`src/rtl/exu_brchslv_reg.sv`:
```
// Branch-resolve unit on the EXU commit path: detects mispredicts, raises a
// registered flush with the redirect PC, pulses predictor updates and counts events.
module exu_brchslv_reg #(
  parameter int unsigned PC_SIZE     = 32,
  parameter int unsigned XLEN        = 32,
  parameter int unsigned CNT_W       = 32,
  parameter int unsigned INSTR_BYTES = 4
) (
  input  logic               clk,
  input  logic               rst,
  input  logic               cmt_i_valid,
  output logic               cmt_i_ready,
  input  logic               cmt_i_bjp,
  input  logic               cmt_i_jalr,
  input  logic               cmt_i_bjp_prdt,
  input  logic               cmt_i_bjp_rslv,
  input  logic [PC_SIZE-1:0] cmt_i_pc,
  input  logic [XLEN-1:0]    cmt_i_imm,
  input  logic [XLEN-1:0]    cmt_i_rs1,
  output logic               brchmis_flush_req,
  input  logic               brchmis_flush_ack,
  output logic [PC_SIZE-1:0] brchmis_flush_pc,
  output logic               bpu_upd_valid,
  output logic [PC_SIZE-1:0] bpu_upd_pc,
  output logic               bpu_upd_taken,
  input  logic               cnt_clr,
  output logic [CNT_W-1:0]   cnt_bjp,
  output logic [CNT_W-1:0]   cnt_mis,
  output logic               dbg_state_o
);

  typedef enum logic {
    IDLE  = 1'b0,
    FLUSH = 1'b1
  } state_e;

  localparam logic [PC_SIZE-1:0] FALL_INC = PC_SIZE'(INSTR_BYTES);
  localparam logic [CNT_W-1:0]   CNT_MAX  = {CNT_W{1'b1}};

  // Handshakes: a commit entry transfers on a rising edge where
  // cmt_i_valid & cmt_i_ready (ready is a function of state only); the flush
  // request stays high with a stable PC until an edge that sees brchmis_flush_ack.

  state_e             state_q, state_d;
  logic [PC_SIZE-1:0] flush_pc_q, flush_pc_d;
  logic               bpu_valid_q, bpu_valid_d;
  logic [PC_SIZE-1:0] bpu_pc_q, bpu_pc_d;
  logic               bpu_taken_q, bpu_taken_d;
  logic [CNT_W-1:0]   cnt_bjp_q, cnt_bjp_d;
  logic [CNT_W-1:0]   cnt_mis_q, cnt_mis_d;

  logic               hs;
  logic               mis;
  logic               upd;
  logic [PC_SIZE-1:0] imm_t;
  logic [PC_SIZE-1:0] rs1_t;
  logic [PC_SIZE-1:0] jalr_sum;
  logic [PC_SIZE-1:0] target;

  assign cmt_i_ready = (state_q == IDLE);
  assign hs          = cmt_i_valid & cmt_i_ready;
  // JALR carries no target prediction, so it always redirects.
  assign mis         = cmt_i_bjp & (cmt_i_jalr | (cmt_i_bjp_prdt ^ cmt_i_bjp_rslv));
  assign upd         = hs & cmt_i_bjp & ~cmt_i_jalr;

  assign imm_t = cmt_i_imm[PC_SIZE-1:0];
  assign rs1_t = cmt_i_rs1[PC_SIZE-1:0];

  always_comb begin
    jalr_sum = rs1_t + imm_t;
    target   = cmt_i_pc + FALL_INC;
    if (cmt_i_jalr) begin
      target = {jalr_sum[PC_SIZE-1:1], 1'b0};
    end else if (cmt_i_bjp_rslv) begin
      target = cmt_i_pc + imm_t;
    end
  end

  always_comb begin
    state_d    = state_q;
    flush_pc_d = flush_pc_q;
    case (state_q)
      IDLE: begin
        if (hs && mis) begin
          state_d    = FLUSH;
          flush_pc_d = target;
        end
      end
      FLUSH: begin
        if (brchmis_flush_ack) begin
          state_d = IDLE;
        end
      end
      default: state_d = IDLE;
    endcase
  end

  always_comb begin
    bpu_valid_d = upd;
    bpu_pc_d    = bpu_pc_q;
    bpu_taken_d = bpu_taken_q;
    if (upd) begin
      bpu_pc_d    = cmt_i_pc;
      bpu_taken_d = cmt_i_bjp_rslv;
    end
  end

  // Counters saturate at all-ones; a clear wins over a same-cycle increment.
  always_comb begin
    cnt_bjp_d = cnt_bjp_q;
    cnt_mis_d = cnt_mis_q;
    if (cnt_clr) begin
      cnt_bjp_d = '0;
      cnt_mis_d = '0;
    end else begin
      if (hs && cmt_i_bjp && (cnt_bjp_q != CNT_MAX)) begin
        cnt_bjp_d = cnt_bjp_q + 1'b1;
      end
      if (hs && mis && (cnt_mis_q != CNT_MAX)) begin
        cnt_mis_d = cnt_mis_q + 1'b1;
      end
    end
  end

  always_ff @(posedge clk) begin
    if (rst) begin
      state_q     <= IDLE;
      flush_pc_q  <= '0;
      bpu_valid_q <= 1'b0;
      bpu_pc_q    <= '0;
      bpu_taken_q <= 1'b0;
      cnt_bjp_q   <= '0;
      cnt_mis_q   <= '0;
    end else begin
      state_q     <= state_d;
      flush_pc_q  <= flush_pc_d;
      bpu_valid_q <= bpu_valid_d;
      bpu_pc_q    <= bpu_pc_d;
      bpu_taken_q <= bpu_taken_d;
      cnt_bjp_q   <= cnt_bjp_d;
      cnt_mis_q   <= cnt_mis_d;
    end
  end

  assign brchmis_flush_req = (state_q == FLUSH);
  assign brchmis_flush_pc  = flush_pc_q;
  assign bpu_upd_valid     = bpu_valid_q;
  assign bpu_upd_pc        = bpu_pc_q;
  assign bpu_upd_taken     = bpu_taken_q;
  assign cnt_bjp           = cnt_bjp_q;
  assign cnt_mis           = cnt_mis_q;
  assign dbg_state_o       = state_q;

endmodule

```
`config.mk`:
```
export PLATFORM = ihp-sg13g2
export DESIGN_NAME = exu_brchslv_reg
export DESIGN_NICKNAME = d
export VERILOG_FILES = /design/src/rtl/exu_brchslv_reg.sv
export SDC_FILE = /design/constraint.sdc
export NUM_CORES = 1
export LEC_CHECK = 0
export BUFFER_PORTS_ARGS = -buffer_cell sg13g2_buf_2
export CAP_MARGIN = 10
export CORE_MARGIN = 20
export CORE_UTILIZATION = 57
export DETAILED_ROUTE_END_ITERATION = 12
export GPL_TIMING_DRIVEN = 1
export PLACE_DENSITY_LB_ADDON = 0.12
export SYNTH_ARGS = -nofsm -noshare
export SYNTH_HDL_FRONTEND = slang
export SYNTH_SLANG_ARGS = --single-unit
```
`constraint.sdc`:
```
create_clock -name clk -period 6.7 [get_ports clk]
set_input_delay 0.67 -clock clk [delete_from_list [all_inputs] [get_ports clk]]
set_output_delay 0.67 -clock clk [all_outputs]
set_load 0.005 [all_outputs]
```
==> results.json <==
{
  "outcome": "finished, violations left",
  "violations": "max-fanout violations",
  "clock_latency_ns": 0.37,
  "layout_commonest_cell": "buf_2",
  "drtIter0Drc": 642,
  "clock-skew-final_ns": 0.0156,
  "synthToLayoutAreaGrowth_pct": 19.1,
  "cp_common_cell": "a221oi_1",
  "dp.final_hpwl_mm": 36.7,
  "netlist.area_leader.share": 0.337,
  "die_y_um": 223,
  "fill_cells": 1679,
  "antenna_found_initial": 0,
  "crit_family": "compound AO/OA/AOI/OAI gates",
  "slew_headroom": 0.808,
  "pre_cts_slack_ns": 3.57,
  "ys_seq_area_frac": 0.337,
  "numPortBuffers": 237,
  "die_x_um": 223,
  "crit_type": "in -> reg",
  "most-common-layout-cells": "buf_2 (237), nand2_1 (186), nor2_1 (159), a21oi_1 (134)",
  "slew_viol_final": 0,
  "vias": 10400,
  "via_per_inst": 5.90,
  "grt_setup_unrepaired": "no",
  "crit_arrival_ns": 3.08,
  "clk_pin_slew_ns": 0.03,
  "boundaryPins": 238,
  "finalNetCount": 1873,
  "postSynthCellCount": 1403,
  "fin_util": 0.700,
  "worstSetupEndpointType": "register",
  "finalPower_mw": 2.41,
  "core-area_sq_mm": 0.0324,
  "max_freq_mhz": 353,
  "cts_hold_buf": 0,
  "drtAntennaViolNets": 0,
  "grt_pass1_vias": 10300,
  "insertedDiodeCount": 0,
  "htreeDepth": 5,
  "cts_buffer_depth": 3,
  "power_leakage_nw": 720,
  "drc": 0,
  "finalSetupViolations": 0,
  "cts_tree": "done",
  "yosys_register_bits": 131,
  "crit_path_max_incr_delay_ns": 0.39,
  "cp_max_fo": 7,
  "drive_above_1_share": 0.169,
  "yosys.area.top_type": "dfrbpq_1",
  "place.gp.congestion": 0.560,
  "cts_sinks": 131,
  "wire_per_inst_um": 25.5,
  "ir_worst_vdd_mv": 1.79,
  "grt_pass1_wl_mm": 68.9,
  "cts_setup_buffers": 0,
  "num_rows": 47,
  "multi_input_comb_area_sq_mm": 0.0108,
  "fin_crit_ns": 2.83,
  "ys.warnings.count": 1,
  "ff2ff_setup_slack_ns": 4.43,
  "drt_pre_antenna_iters": 5,
  "crit_buf_inv": 1,
  "syn-cell-area_sq_mm": 0.0191,
  "grt_usage": 0.119,
  "post_cts_resize_count": 0,
  "critPathSlowestCell": "a221oi_1",
  "worstPathCellList": "buf_2 -> nand3_1 -> a221oi_1 -> nor3_1 -> or3_1 -> a21o_1 -> a21oi_1 -> o21ai_1 -> a221oi_1 -> nor4_1 -> nor4_1 -> mux2_1 -> a221oi_1 -> nor2_1",
  "avgSynthCellArea_sq_um": 13.6,
  "whs_path_depth": 2,
  "period_share": 0.423,
  "worst_slew_pin_slew_ns": 0.481,
  "dieArea_sq_mm": 0.0496,
  "grt_max_degree": 17,
  "holdCritPathClass": "reg -> reg",
  "cp-start-kind": "input port",
  "cts_buffers": 49,
  "area.sequential_sq_mm": 0.00642,
  "cp.required_ns": 6.95,
  "tap_cells": 0,
  "cts-root-buf": "buf_8",
  "maxCapViolCount": 0,
  "drv_fanout": 1,
  "power_density_mw_per_mm2": 106,
  "rr_worst_depth": 11,
  "worstSetupPathDepth": 14,
  "yosys.cell_types.count": 38,
  "setup_tns_ns": 0,
  "synth_area_leaders": "dfrbpq_1 (34%), xnor2_1 (8.2%), nand2_1 (7.1%)",
  "layout_setup_ws_ns": 3.87,
  "hold_viol_final": 0,
  "start_util": 0.588,
  "gr-total-overflow": 0,
  "drt-total-wl_mm": 45.2
}
[where the power goes]
| group | switching (mW) | internal (mW) | total, mW |
|---|---|---|---|
| Clock | 0.296 | 0.708 | 1.00 |
| Sequential | 0.00765 | 1.09 | 1.09 |
| Combinational | 0.188 | 0.127 | 0.315 |
| Total | 0.492 | 1.92 | 2.41 |
[final timing paths]
check                         end           startpoint
max          brchmis_flush_pc[21]         cmt_i_imm[1]
min           brchmis_flush_pc[4]  brchmis_flush_pc[4]
max reg2reg           cnt_mis[10]    brchmis_flush_req
min reg2reg   brchmis_flush_pc[4]  brchmis_flush_pc[4]
[synthesized netlist by cell type, drive strengths merged]
master / instances
nand2b: 15
xor2: 60
nor4: 20
mux2: 13
inv: 59
nor2: 161
nor2b: 14
or2: 17
xnor2: 107
and2: 33
a21oi: 137
tiehi: 1
and3: 9
buf: 127
nor3: 55
nand3b: 7
o21ai: 89
and4: 11
a22oi: 23
or4: 3
dfrbpq: 131
or3: 10
a221oi: 23
nand3: 53
nand4: 17
nand2: 187
a21o: 21
[kinds of logic (layout without fill, tap and decap cells)]
| logic type | Yosys count | after routing | share of synthesized area |
|---|---|---|---|
| AND/OR/NAND/NOR | 612 | 612 | 0.273 |
| AO/OA/AOI/OAI | 293 | 293 | 0.153 |
| buffers and inverters | 186 | 422 | 0.0968 |
| XOR/XNOR | 167 | 167 | 0.127 |
| flip-flops | 131 | 131 | 0.337 |
| multiplexers | 13 | 13 | 0.0124 |
| other | 1 | 131 | 0.000381 |
[layer usage]
metal,up-vias,routed length (um),global-route usage
Metal5,-,16,0
Metal4,4,1920,0.00348
Metal3,329,20300,0.191
Metal2,4703,22900,0.294
Metal1,5396,-,-
[through the flow]
stage | hold WS [ns] | cells | area, sq um
3_3_place_gp | 0.277 | 1717 | 21200
4_1_cts | 0.292 | 1769 | 22700
5_1_grt | 0.304 | 1769 | 22700
2_1_floorplan | 0.274 | 1533 | 20000
6_report | 0.291 | 1769 | 22700
3_5_place_dp | 0.285 | 1717 | 21200
[flip-flops by register name (all words and copies together) (netlist names)]
name               flops
brchmis_flush_req      1
brchmis_flush_pc      32
bpu_upd_pc            32
bpu_upd_valid          1
cnt_mis               32
bpu_upd_taken          1
cnt_bjp               32
[area by class of cell]
cell class	count	share of cell area
multi-input cells	1085	0.475
flip-flops and latches	131	0.283
repair buffers	311	0.118
clock buffers	49	0.0663
tie cells	131	0.0419
inverters	59	0.0146
clock inverters	3	0.000720
[worst min-delay path: stages, from the launching register on]
cell and delay [ns]:
dfrbpq_1 0.17, nand2_1 0.04, a21oi_1 0.05
(Power assumes the default switching activity.)
